**src/rtl/ksa_pkg.sv**
```systemverilog
// Shared state encoding and sizing helpers for the iterative masked
// Kogge-Stone prefix controller.
package ksa_pkg;

  typedef enum logic [2:0] {IDLE, RND, ISSUE, WAIT, DONE} state_e;

  function automatic int f_maskwidth(input int k_width, input int n_shares);
    return k_width * n_shares;
  endfunction

  function automatic int f_randnum(input int n_shares);
    return 2 * n_shares * (n_shares - 1);
  endfunction

  function automatic int f_rounds(input int k_width);
    return $clog2(k_width);
  endfunction

  // Round index needs at least one bit even for a single-round network.
  function automatic int f_round_w(input int n_rounds);
    return (n_rounds > 1) ? $clog2(n_rounds) : 1;
  endfunction

  localparam int ROUND_W = f_round_w(f_rounds(32));

endpackage

```
**src/rtl/ksa_share_regfile.sv**
```systemverilog
// Holding registers for the share-wise p/g state and the current round's
// randomness; data only moves register to register, never combined.
module ksa_share_regfile #(
  parameter int MASKWIDTH = 96,
  parameter int RNDWIDTH  = 384
) (
  input  logic                 clk,
  input  logic                 rst_n,
  input  logic                 ld_in,
  input  logic                 ld_res,
  input  logic                 clr_pg,
  input  logic                 ld_rnd,
  input  logic                 clr_rnd,
  input  logic [MASKWIDTH-1:0] in_p,
  input  logic [MASKWIDTH-1:0] in_g,
  input  logic [MASKWIDTH-1:0] res_p,
  input  logic [MASKWIDTH-1:0] res_g,
  input  logic [RNDWIDTH-1:0]  in_rnd,
  output logic [MASKWIDTH-1:0] p_q,
  output logic [MASKWIDTH-1:0] g_q,
  output logic [RNDWIDTH-1:0]  rnd_q
);

  logic                 pg_en, rnd_en;
  logic [MASKWIDTH-1:0] p_d, g_d;
  logic [RNDWIDTH-1:0]  rnd_d;

  // Clear wins over load so an abort can never leave stale shares behind.
  always_comb begin
    pg_en  = clr_pg | ld_in | ld_res;
    rnd_en = clr_rnd | ld_rnd;
    p_d    = res_p;
    g_d    = res_g;
    rnd_d  = in_rnd;
    if (clr_pg) begin
      p_d = '0;
      g_d = '0;
    end else if (ld_in) begin
      p_d = in_p;
      g_d = in_g;
    end
    if (clr_rnd) begin
      rnd_d = '0;
    end
  end

  always_ff @(posedge clk or negedge rst_n) begin
    if (!rst_n) begin
      p_q   <= '0;
      g_q   <= '0;
      rnd_q <= '0;
    end else begin
      if (pg_en) begin
        p_q <= p_d;
        g_q <= g_d;
      end
      if (rnd_en) begin
        rnd_q <= rnd_d;
      end
    end
  end

endmodule

```
**src/rtl/ksa_iter_ctrl.sv**
```systemverilog
// Sequencer that time-shares one masked prefix stage across all Kogge-Stone
// rounds, fetching fresh randomness per round and returning the carry shares.
module ksa_iter_ctrl
  import ksa_pkg::*;
#(
  parameter int K_WIDTH    = 32,
  parameter int N_SHARES   = 3,
  parameter int MASKWIDTH  = f_maskwidth(K_WIDTH, N_SHARES),
  parameter int RANDNUM    = f_randnum(N_SHARES),
  parameter int N_ROUNDS   = f_rounds(K_WIDTH),
  parameter int TIMEOUT    = 15,
  parameter int ST_ROUND_W = f_round_w(N_ROUNDS)
) (
  input  logic                         clk,
  input  logic                         rst_n,
  input  logic                         i_vld,
  output logic                         i_rdy,
  input  logic [MASKWIDTH-1:0]         i_p,
  input  logic [MASKWIDTH-1:0]         i_g,
  output logic                         rnd_req,
  input  logic                         rnd_vld,
  input  logic [K_WIDTH*RANDNUM-1:0]   rnd,
  output logic                         st_dvld,
  output logic                         st_ena,
  output logic [ST_ROUND_W-1:0]        st_round,
  output logic [MASKWIDTH-1:0]         st_p,
  output logic [MASKWIDTH-1:0]         st_g,
  output logic [K_WIDTH*RANDNUM-1:0]   st_rnd,
  input  logic                         st_ovld,
  input  logic [MASKWIDTH-1:0]         st_p_res,
  input  logic [MASKWIDTH-1:0]         st_g_res,
  output logic                         o_vld,
  input  logic                         o_rdy,
  output logic [MASKWIDTH-1:0]         o_g,
  output logic                         o_err
);

  localparam int RNDW  = K_WIDTH * RANDNUM;
  localparam int TMO_W = $clog2(TIMEOUT + 1);
  localparam logic [ST_ROUND_W-1:0] LAST_ROUND = ST_ROUND_W'(N_ROUNDS - 1);
  localparam logic [TMO_W-1:0]      TMO_LAST   = TMO_W'(TIMEOUT - 1);

  state_e                state_q, state_d;
  logic [ST_ROUND_W-1:0] round_q, round_d;
  logic [TMO_W-1:0]      tmo_q, tmo_d;
  logic                  i_rdy_q, i_rdy_d, rnd_req_q, rnd_req_d;
  logic                  st_dvld_q, st_dvld_d, st_ena_q, st_ena_d;
  logic                  o_vld_q, o_vld_d, o_err_q, o_err_d;
  logic                  ld_in, ld_res, clr_pg, ld_rnd, clr_rnd;
  logic [MASKWIDTH-1:0]  p_q, g_q;
  logic [RNDW-1:0]       rnd_q;

  always_comb begin
    state_d = state_q;
    round_d = round_q;
    tmo_d   = tmo_q;
    o_err_d = 1'b0;
    ld_in   = 1'b0;
    ld_res  = 1'b0;
    clr_pg  = 1'b0;
    ld_rnd  = 1'b0;
    clr_rnd = 1'b0;
    unique case (state_q)
      IDLE: if (i_vld) begin
        ld_in   = 1'b1;
        round_d = '0;
        state_d = RND;
      end
      RND: if (rnd_vld) begin
        ld_rnd  = 1'b1;
        state_d = ISSUE;
      end
      ISSUE: begin
        tmo_d   = '0;
        state_d = WAIT;
      end
      WAIT: begin
        // A result arriving in the last permitted cycle still counts.
        if (st_ovld) begin
          ld_res  = 1'b1;
          clr_rnd = 1'b1;
          if (round_q == LAST_ROUND) begin
            state_d = DONE;
          end else begin
            round_d = round_q + 1'b1;
            state_d = RND;
          end
        end else if (tmo_q == TMO_LAST) begin
          o_err_d = 1'b1;
          clr_pg  = 1'b1;
          clr_rnd = 1'b1;
          round_d = '0;
          state_d = IDLE;
        end else begin
          tmo_d = tmo_q + 1'b1;
        end
      end
      DONE: if (o_rdy) begin
        clr_pg  = 1'b1;
        round_d = '0;
        state_d = IDLE;
      end
      default: state_d = IDLE;
    endcase
    i_rdy_d   = (state_d == IDLE);
    rnd_req_d = (state_d == RND);
    st_dvld_d = (state_d == ISSUE);
    st_ena_d  = (state_d == ISSUE) || (state_d == WAIT);
    o_vld_d   = (state_d == DONE);
  end

  always_ff @(posedge clk or negedge rst_n) begin
    if (!rst_n) begin
      state_q   <= IDLE;
      round_q   <= '0;
      tmo_q     <= '0;
      i_rdy_q   <= 1'b1;
      rnd_req_q <= 1'b0;
      st_dvld_q <= 1'b0;
      st_ena_q  <= 1'b0;
      o_vld_q   <= 1'b0;
      o_err_q   <= 1'b0;
    end else begin
      state_q   <= state_d;
      round_q   <= round_d;
      tmo_q     <= tmo_d;
      i_rdy_q   <= i_rdy_d;
      rnd_req_q <= rnd_req_d;
      st_dvld_q <= st_dvld_d;
      st_ena_q  <= st_ena_d;
      o_vld_q   <= o_vld_d;
      o_err_q   <= o_err_d;
    end
  end

  ksa_share_regfile #(
    .MASKWIDTH (MASKWIDTH),
    .RNDWIDTH  (RNDW)
  ) u_regfile (
    .clk     (clk),
    .rst_n   (rst_n),
    .ld_in   (ld_in),
    .ld_res  (ld_res),
    .clr_pg  (clr_pg),
    .ld_rnd  (ld_rnd),
    .clr_rnd (clr_rnd),
    .in_p    (i_p),
    .in_g    (i_g),
    .res_p   (st_p_res),
    .res_g   (st_g_res),
    .in_rnd  (rnd),
    .p_q     (p_q),
    .g_q     (g_q),
    .rnd_q   (rnd_q)
  );

  assign i_rdy    = i_rdy_q;
  assign rnd_req  = rnd_req_q;
  assign st_dvld  = st_dvld_q;
  assign st_ena   = st_ena_q;
  assign st_round = round_q;
  assign st_p     = p_q;
  assign st_g     = g_q;
  assign st_rnd   = rnd_q;
  assign o_vld    = o_vld_q;
  assign o_g      = g_q;
  assign o_err    = o_err_q;

endmodule

```
**config.mk**
```make
export PLATFORM = ihp-sg13g2
export DESIGN_NAME = ksa_iter_ctrl
export DESIGN_NICKNAME = d
export VERILOG_FILES = /design/src/rtl/ksa_pkg.sv /design/src/rtl/ksa_share_regfile.sv /design/src/rtl/ksa_iter_ctrl.sv
export SDC_FILE = /design/constraint.sdc
export NUM_CORES = 1
export LEC_CHECK = 0
export ABC_AREA = 1
export BUFFER_PORTS_ARGS = -buffer_cell sg13g2_buf_2
export CAP_MARGIN = 20
export CORE_ASPECT_RATIO = 1.25
export CORE_MARGIN = 24
export CORE_UTILIZATION = 27
export DETAILED_ROUTE_END_ITERATION = 10
export GPL_TIMING_DRIVEN = 1
export MAX_ROUTING_LAYER = Metal4
export PLACE_DENSITY = 0.47
export SLEW_MARGIN = 20
export SYNTH_ARGS = -nofsm -noshare
export SYNTH_HDL_FRONTEND = slang
export SYNTH_SLANG_ARGS = --single-unit
```
**constraint.sdc**
```tcl
create_clock -name clk -period 1.5 [get_ports clk]
set_clock_uncertainty 0.1 [all_clocks]
set_input_delay 0.15 -clock clk [delete_from_list [all_inputs] [get_ports clk]]
set_output_delay 0.15 -clock clk [all_outputs]
set_load 0.02 [all_outputs]
```
Yosys cells after proc, flatten, opt, wreduce, memory -nomap -nowiden. Index checks and enable logic that the tools add are counted.

Word-level logic and storage cells: 74. Flip-flop bits (word level): 592. Bits of input ports: 774. Output and inout bits: 681.

Bitwise gates (word level): 3. Add/sub/neg operators: 2. Reductions and logical operators: 7. Equal/unequal tests: 16. Multiplexer cells: 34.

Operators with widths (number): 384-bit 2-to-1 mux (1); 96-bit 2-to-1 mux (4); 3-bit 2-to-1 mux (11); 3-bit case mux with 5 select lines (1); 3-bit by 2-bit equality test with 1-bit output, second input constant (4); 1-bit 2-to-1 mux (12); 3-bit equality test, second input constant (3); 3-bit case mux with 3 select lines (1); 4-bit 2-to-1 mux (2); 2-bit != test, second input constant (4); 4-bit case mux with 2 select lines (1); 3-bit by 1-bit equality test with 1-bit output, second input constant (2); 3-bit logical NOT (2); 3-bit != test, second input constant (2); 5-bit AND reduction (1); 4-bit by 1-bit adder with 4-bit output, second input constant (1); 4-bit equality test, second input constant (1); 3-bit by 1-bit adder with 3-bit output, second input constant (1); 1-bit OR (3); 3-bit AND reduction (1); 3-bit nonzero test (1); 1-bit case mux with 2 select lines (1); 2-bit nonzero test (1); 1-bit logical OR (1).

Longest topological paths before layout. Gate-level depths: netlist of run 1.

Depth after elaboration: 6. Mapped depth: 11. Mapped depth without buffers: 9.

Hierarchy. Synthesis of run 1 repeated with hierarchy kept, for this count alone.

Cells, all modules: 3246. Area, all modules: 52579.5 µm².

By module, submodules not included: ksa_share_regfile (cells each 3060, area each 50565.5 µm², instances 1, sequential area each 28217.5 µm²); ksa_iter_ctrl (cells each 186, area each 2014.0 µm², instances 1, sequential area each 685.8 µm²).

Least setup slack after synthesis of run 1. Ideal clock, no wire load.

Path kind: reg-to-reg. From: register state_q[1]. To: register u_regfile.g_q[0]. Stages on the path, launching flop included: 10. Clock period less this slack: 1253 ps. Data required time: 1282 ps. Path buffers: 4. Path slack: 247 ps. Library setup time: 118 ps. Arrival: 1035 ps. Path through: dfrbpq_1 nand3_1 buf_4 nor2_2 nor2_2 buf_8 buf_16 buf_16 a21oi_2 nand2b_2.

Cells in the longest elaborated chain, start to end: 4. Elaborated cells on any way between the ends: 10. Those cells by class: 2 x eq/ne; 5 x mux; 2 x bitwise; 1 x reduce/logical.

Ends and longest elaborated chain: start, declared (line ksa_iter_ctrl.sv:43) `state_e state_q, state_d;`; start signal, assigned (line ksa_iter_ctrl.sv:124) `state_q <= state_d;`; 3-bit equality test, or another cell as far along (line ksa_iter_ctrl.sv:63) `unique case (state_q)`; 1-bit case mux with 2 select lines or 1-bit 2-to-1 mux (tied branches) (line ksa_iter_ctrl.sv:63); 1-bit OR or 96-bit 2-to-1 mux (tied branches) (line ksa_share_regfile.sv:30, ksa_share_regfile.sv:38); 1-bit OR or 96-bit 2-to-1 mux (tied branches) (line ksa_share_regfile.sv:30, ksa_share_regfile.sv:35); end signal, assigned (line ksa_share_regfile.sv:55) `g_q <= g_d;`; end, declared (line ksa_share_regfile.sv:20) `output logic [MASKWIDTH-1:0] g_q,`.

Several ways; a longest one is shown, not always the timed one. A chain may end at the register's enable or synchronous reset.

Worst setup path in the final report of run 1.
From: register state_q[0]. To: register u_regfile.p_q[53].

Cells in the longest elaborated chain, start to end: 4. Elaborated cells on any way between the ends: 10. Those cells by class: 2 x eq/ne; 5 x mux; 2 x bitwise; 1 x reduce/logical.

Ends and longest elaborated chain: 3-bit equality test, or another cell as far along (line ksa_iter_ctrl.sv:63); 1-bit case mux with 2 select lines or 1-bit 2-to-1 mux (tied branches) (line ksa_iter_ctrl.sv:63); 1-bit OR or 96-bit 2-to-1 mux (tied branches) (line ksa_share_regfile.sv:30, ksa_share_regfile.sv:38); 1-bit OR or 96-bit 2-to-1 mux (tied branches) (line ksa_share_regfile.sv:30, ksa_share_regfile.sv:35); end signal, assigned (line ksa_share_regfile.sv:54) `p_q <= p_d;`; end, declared (line ksa_share_regfile.sv:19) `output logic [MASKWIDTH-1:0] p_q,`.

Several ways; a longest one is shown, not always the timed one.

==> results.yml, run 1 <==
status:
  status: "complete, but fails checks"
  violations: "fanout limit"
layout:
  areaGrowthSynthToFinish_pct: 65.9
  regArea_sq_um: 28900
  multi_input_comb_area_sq_um: 16800
  nFillCells: 11400
  nets: 6536
  final_cell_mix: "1573 x buf_2, 772 x dlygate4sd3_1, 584 x dfrbpq_1, 396 x inv_1, 391 x o21ai_1"
  final_cells: 5774
  fin_area_sq_um: 88400
  mostFrequentLayoutCell: "buf_2"
  layout-drive-gt1-share: 0.381
placed_design:
  numPortBuffers: 1454
  gp_congestion: 0.866
  hpwl_mm: 200
  dpl_cell_area_sq_um: 67500
  place_inst: 4849
logic_synthesis:
  syn-num-nets: 3900
  postSynthAreaPerCell_sq_um: 17.1
  synthesis.area_sq_um: 53300
  yosys_warnings: 1
  syn_inst: 3126
  synth_ff_type: "dfrbpq_1"
  synth_seq_cells: 590
  yosysUniqueCellTypes: 24
  yosysSeqAreaShare: 0.542
global_routing:
  busiest_layer: "Metal2"
  grt_use_total: 0.170
  grt_pass1_vias: 34600
  overflow: 0
  grtUsagemetal3: 0.211
  grt_use_metal4: 0.00672
  antenna_found_initial: 7
  grt_pass1_wl_mm: 322
  use_metal2: 0.284
  grt_max_degree: 17
pwr:
  p_comb_frac: 0.402
  ir_drop_mv: 12.5
  power.leakage_nw: 7570
  switching_share: 0.329
  pwr-share-seq: 0.424
  p_int_mw: 56.4
  p_per_area_nw_per_um2: 950
  power_switching_mw: 27.6
  p_clk_frac: 0.173
cts:
  cts_tree: "built"
  root_buffer: "buf_16"
  numCtsBuffers: 91
  clock_path_buffers: 3
  htreeDepth: 4
  clkLatencyLatePin_ns: 0.38
  numClockSinks: 590
  clkTransAtPathRegs_ns: 0.03
sta:
  slew_viol_final: 0
  whs_ns: 0.0737
  relSlewSlack: 0.888
  hold_viol_final: 0
  timing.final.crit_share: 0.988
  max_freq_mhz: 675
  setup_violations: 0
  period_needed_ns: 1.48
  rsz0062_at_grt: "true"
  drv_fanout: 1
  fin_setup_tns_ns: 0
  worst-slew-pin-transition_ns: 0.281
floorplan:
  io_pins: 1455
  die-height_um: 545
  initial_utilization: 0.273
  die-area_sq_um: 243000
  taps: 0
  rows: 130
  coreArea_sq_um: 195000
  dieWidth_um: 445
worst_hold_path:
  hold_path_class: "primary input to flip-flop"
drt:
  firstDrtPassIters: 5
  ant_nets: 0
  wl_metal4_mm: 9.44
  metal3_length_mm: 115
  drtIter0Drc: 2600
  post-route-drc-count: 0
  wl_metal2_mm: 119
  wire_per_inst_um: 42.2
  vias_per_cell: 5.75
  finalWirelength_mm: 244
  dr_total_vias: 33200
critical_path:
  crit_type: "flip-flop to flip-flop"
  worstSetupStartpointType: "flip-flop"
  arrival_ns: 1.64
  critical_path.endpoint_type: "flip-flop"
  critPathRequiredTime_ns: 1.66
  cp_max_fo: 7
job:
  maxCapViolations: 0
[logic make-up (layout without fill, tap and decap cells)]
logic type | after synthesis | in the layout | share of synthesized area
AND/OR/NAND/NOR | 827 | 827 | 0.128
other | 0 | 7 | 0
buffers and inverters | 740 | 3381 | 0.146
flip-flops | 590 | 590 | 0.542
AO/OA/AOI/OAI | 967 | 967 | 0.184
XOR/XNOR | 2 | 2 | 0.000545
[flip-flops by register name, indices dropped and copies added, names as in the netlist]
name             flops
u_regfile.rnd_q    384
i_rdy                1
u_regfile.g_q       96
tmo_q                4
o_err                1
st_dvld              1
o_vld                1
u_regfile.p_q       96
rnd_req              1
st_round             3
state_q              2
[metal layers]
| layer | vias up | share of wire |
|---|---|---|
| Metal1 | 15900 | - |
| Metal2 | 16300 | 0.49 |
| Metal3 | 1031 | 0.47 |
| Metal4 | 0 | 0.039 |
| Metal5 | - | 0 |
[area by class of cell]
class                   count  area share
repair buffers           2879       0.408
flip-flops and latches    590       0.327
multi-input cells        1796       0.190
clock buffers              97      0.0498
inverters                 404      0.0253
diodes                      7    0.000431
clock inverters             1   0.0000821
[what timing repair did]
action,4_1_cts,5_1_grt
endpoints found under the setup margin,120,518
resized for setup,26,391
pin swaps,2,32
endpoints found under the hold margin,579,19
setup buffers,3,52
hold buffers,756,16
[worst paths after layout]
kind	startpoint	endpoint	slack, ns	depth (start not counted)
max	state_q[0]$_DFF_PN0_	u_regfile.p_q[53]$_DFFE_PN0P_	0.02	12
min	st_p_res[21]	u_regfile.p_q[21]$_DFFE_PN0P_	0.07	4
max reg2reg	state_q[0]$_DFF_PN0_	u_regfile.p_q[53]$_DFFE_PN0P_	0.02	12
min reg2reg	u_regfile.p_q[78]$_DFFE_PN0P_	u_regfile.p_q[78]$_DFFE_PN0P_	0.20	2
max in group asynchronous	rst_n	u_regfile.p_q[46]$_DFFE_PN0P_	0.21	6
min in group asynchronous	rst_n	u_regfile.p_q[56]$_DFFE_PN0P_	0.55	3
[critical path: stages (launching register included)]
cell and delay (ns):
dfrbpq_2 0.20, nor2_2 0.09, nand3_1 0.09, buf_4 0.11, inv_8 0.04, buf_8 0.07, buf_8 0.08, buf_2 0.09
buf_1 0.14, nand2_2 0.10, buf_4 0.11, a21oi_2 0.07, nand2b_1 0.07
[through the flow]
stage	util	setup WS (ns)	total power, mW
CTS	0.432	-0.0165	80.8
detailed placement	0.346	-0.264	64.7
global route	0.453	-0.123	87.5
finish	0.453	0.0181	84.0
floorplan	-	0.247	51.4
global placement	0.345	-0.0551	64.7
[power groups by stage]
stage	sequential (mW)	combinational [mW]	clock (mW)
finish	35.6	33.8	14.6
global route	36.2	36.0	15.3
CTS	35.6	30.5	14.6
detailed placement	35.6	29.1	0
global placement	35.6	29.1	0
floorplan	38.7	12.7	0
[synth_stat cells (10+ instances only)]
cell,instances,share of area
buf_8,96,0.042
a21oi_1,387,0.066
buf_2,62,0.011
nor2_1,11,0.0015
nand2b_1,182,0.031
a21oi_2,189,0.051
dfrbpq_1,590,0.54
nand3_1,201,0.034
nand2b_2,10,0.0027
inv_1,398,0.041
buf_16,28,0.024
buf_1,100,0.014
o21ai_1,391,0.067
buf_4,50,0.014
nand2_1,411,0.056
No activity file was read; power rests on OpenSTA's default activity.
==> inputs of run 2 (changes only) <==
- CAP_MARGIN: 20 -> 30
- SETUP_SLACK_MARGIN: unset -> 0.1
==> results.yml, run 2 (synthesis gave the netlist of run 1 again) <==
pwr:
  p_per_area_nw_per_um2: 946
  p_int_mw: 57.3
  p_clk_frac: 0.171
  power_switching_mw: 27.8
  pwr-share-seq: 0.419
  ir_drop_mv: 13.8
  power.leakage_nw: 7520
  p_comb_frac: 0.410
  switching_share: 0.327
worst_hold_path:
  hold_path_class: "primary input to flip-flop"
  hold_depth: 4
drt:
  post-route-drc-count: 0
  ant_nets: 0
  metal3_length_mm: 115
  drtIter0Drc: 2347
  wire_per_inst_um: 42.2
  vias_per_cell: 5.69
  firstDrtPassIters: 5
  wl_metal2_mm: 118
  finalWirelength_mm: 244
  wl_metal4_mm: 10.8
  dr_total_vias: 33000
layout:
  multi_input_comb_area_sq_um: 16800
  largest_reg_flops: 384
  mostFrequentLayoutCell: "buf_2"
  nets: 6554
  top_regs: "u_regfile.rnd_q (384), u_regfile.g_q (96), u_regfile.p_q (96)"
  top_register: "u_regfile.rnd_q"
  nFillCells: 11300
  areaGrowthSynthToFinish_pct: 68.8
  final_cell_mix: "1571 x buf_2, 773 x dlygate4sd3_1, 586 x dfrbpq_1, 396 x inv_1, 391 x o21ai_1"
  regArea_sq_um: 28900
  fin_area_sq_um: 90000
  layout-drive-gt1-share: 0.390
floorplan:
  initial_utilization: 0.273
  coreArea_sq_um: 195000
  dieWidth_um: 445
  rows: 130
  die-area_sq_um: 243000
  io_pins: 1455
  taps: 0
  die-height_um: 545
cts:
  clock_path_buffers: 3
  clkTransAtPathRegs_ns: 0.03
  htreeDepth: 4
  clkLatencyLatePin_ns: 0.38
  numCtsBuffers: 91
  cts_tree: "built"
  numClockSinks: 590
  root_buffer: "buf_16"
critical_path:
  critPathRequiredTime_ns: 1.66
  critical_path.endpoint_type: "flip-flop"
  arrival_ns: 1.63
  worstSetupStartpointType: "flip-flop"
  crit_type: "flip-flop to flip-flop"
  cp_max_fo: 8
  worst_r2r_path_depth: 12
global_routing:
  busiest_layer: "Metal2"
  grt_pass1_wl_mm: 321
  grt_max_degree: 17
  use_metal2: 0.281
  grt_use_metal4: 0.0102
  grtUsagemetal3: 0.211
  antenna_found_initial: 14
  overflow: 0
  grt_use_total: 0.170
  grt_pass1_vias: 34600
sta:
  timing.final.crit_share: 0.981
  rsz0062_at_grt: "true"
  worst-slew-pin-transition_ns: 0.273
  hold_viol_final: 0
  period_needed_ns: 1.47
  setup_violations: 0
  relSlewSlack: 0.891
  slew_viol_final: 0
  whs_ns: 0.0555
  max_freq_mhz: 679
  drv_fanout: 1
placed_design:
  gp_congestion: 0.866
  hpwl_mm: 200
  numPortBuffers: 1454
  dpl_cell_area_sq_um: 67500
status:
  status: "complete, but fails checks"
  violations: "fanout limit"
job:
  maxCapViolations: 0
==> run 2: cell types whose count changed in the layout (fill, tap and decap cells not counted), moves of 6 or more <==
| cell | delta |
|---|---|
| buf_1 | -33 |
| buf_8 | +26 |
| buf_16 | +25 |
| nand2_1 | -11 |
| nand2_2 | +11 |
| antennanp | +6 |
==> run 2: area by class of cell <==
type	count	share of cell area
multi-input combinational	1796	0.187
timing repair buffer	2897	0.418
sequential	590	0.321
clock inverter	1	0.0000806
antenna	13	0.000786
clock buffer	97	0.0489
inverter	404	0.0248
==> run 2: power by group through the flow <==
| stage | logic [mW] | registers, mW | clock network (mW) |
|---|---|---|---|
| floorplan | 12.7 | 38.7 | 0 |
| CTS | 30.8 | 35.6 | 14.6 |
| global placement | 29.1 | 35.6 | 0 |
| detailed placement | 29.1 | 35.6 | 0 |
| finish | 34.9 | 35.6 | 14.6 |
| global route | 37.1 | 36.2 | 15.3 |
==> run 2: worst paths after layout <==
| path | end | from | slack (ns) |
|---|---|---|---|
| worst min register to register | u_regfile.p_q[3]$_DFFE_PN0P_ | u_regfile.p_q[3]$_DFFE_PN0P_ | 0.20 |
| worst min-delay path | u_regfile.p_q[21]$_DFFE_PN0P_ | st_p_res[21] | 0.06 |
| worst max register to register | u_regfile.p_q[47]$_DFFE_PN0P_ | state_q[0]$_DFF_PN0_ | 0.03 |
| worst max-delay path | u_regfile.p_q[47]$_DFFE_PN0P_ | state_q[0]$_DFF_PN0_ | 0.03 |
| max in group asynchronous | u_regfile.p_q[46]$_DFFE_PN0P_ | rst_n | 0.20 |
| min in group asynchronous | u_regfile.p_q[56]$_DFFE_PN0P_ | rst_n | 0.56 |
==> run 2: per-stage QoR <==
stage | TNS (ns) | util | total power [mW] | worst slack, ns | cells
floorplan | 0 | - | 51.4 | 0.247 | 3126
global placement | -1.41 | 0.345 | 64.7 | -0.0551 | 4835
detailed placement | -12.14 | 0.346 | 64.7 | -0.264 | 4849
CTS | 0 | 0.434 | 81.0 | 0.0710 | 5711
global route | -24.65 | 0.461 | 88.6 | -0.128 | 5798
finish | 0 | 0.461 | 85.1 | 0.0280 | 5798
==> run 2: worst max-delay path, stage by stage (launching register included) <==
cell and delay [ns]:
dfrbpq_2 0.21, nor2_2 0.06, nand3_1 0.05, buf_4 0.12, inv_8 0.04, nor2_2 0.11
buf_1 0.12, buf_8 0.08, buf_16 0.08, buf_4 0.12, buf_4 0.12, nand3_1 0.09
nand2b_1 0.05
==> run 2: repair_timing <==
action | CTS | global route
pin swaps | 4 | 41
endpoints found under the hold margin | 579 | 24
hold buffers | 756 | 17
resized for setup | 78 | 510
setup endpoints to repair | 355 | 561
setup buffers | 9 | 57
==> run 2: metal layers <==
metal	vias to the layer above	share of wire
Metal5	-	0
Metal4	0	0.044
Metal3	1015	0.47
Metal2	16100	0.48
Metal1	15900	-
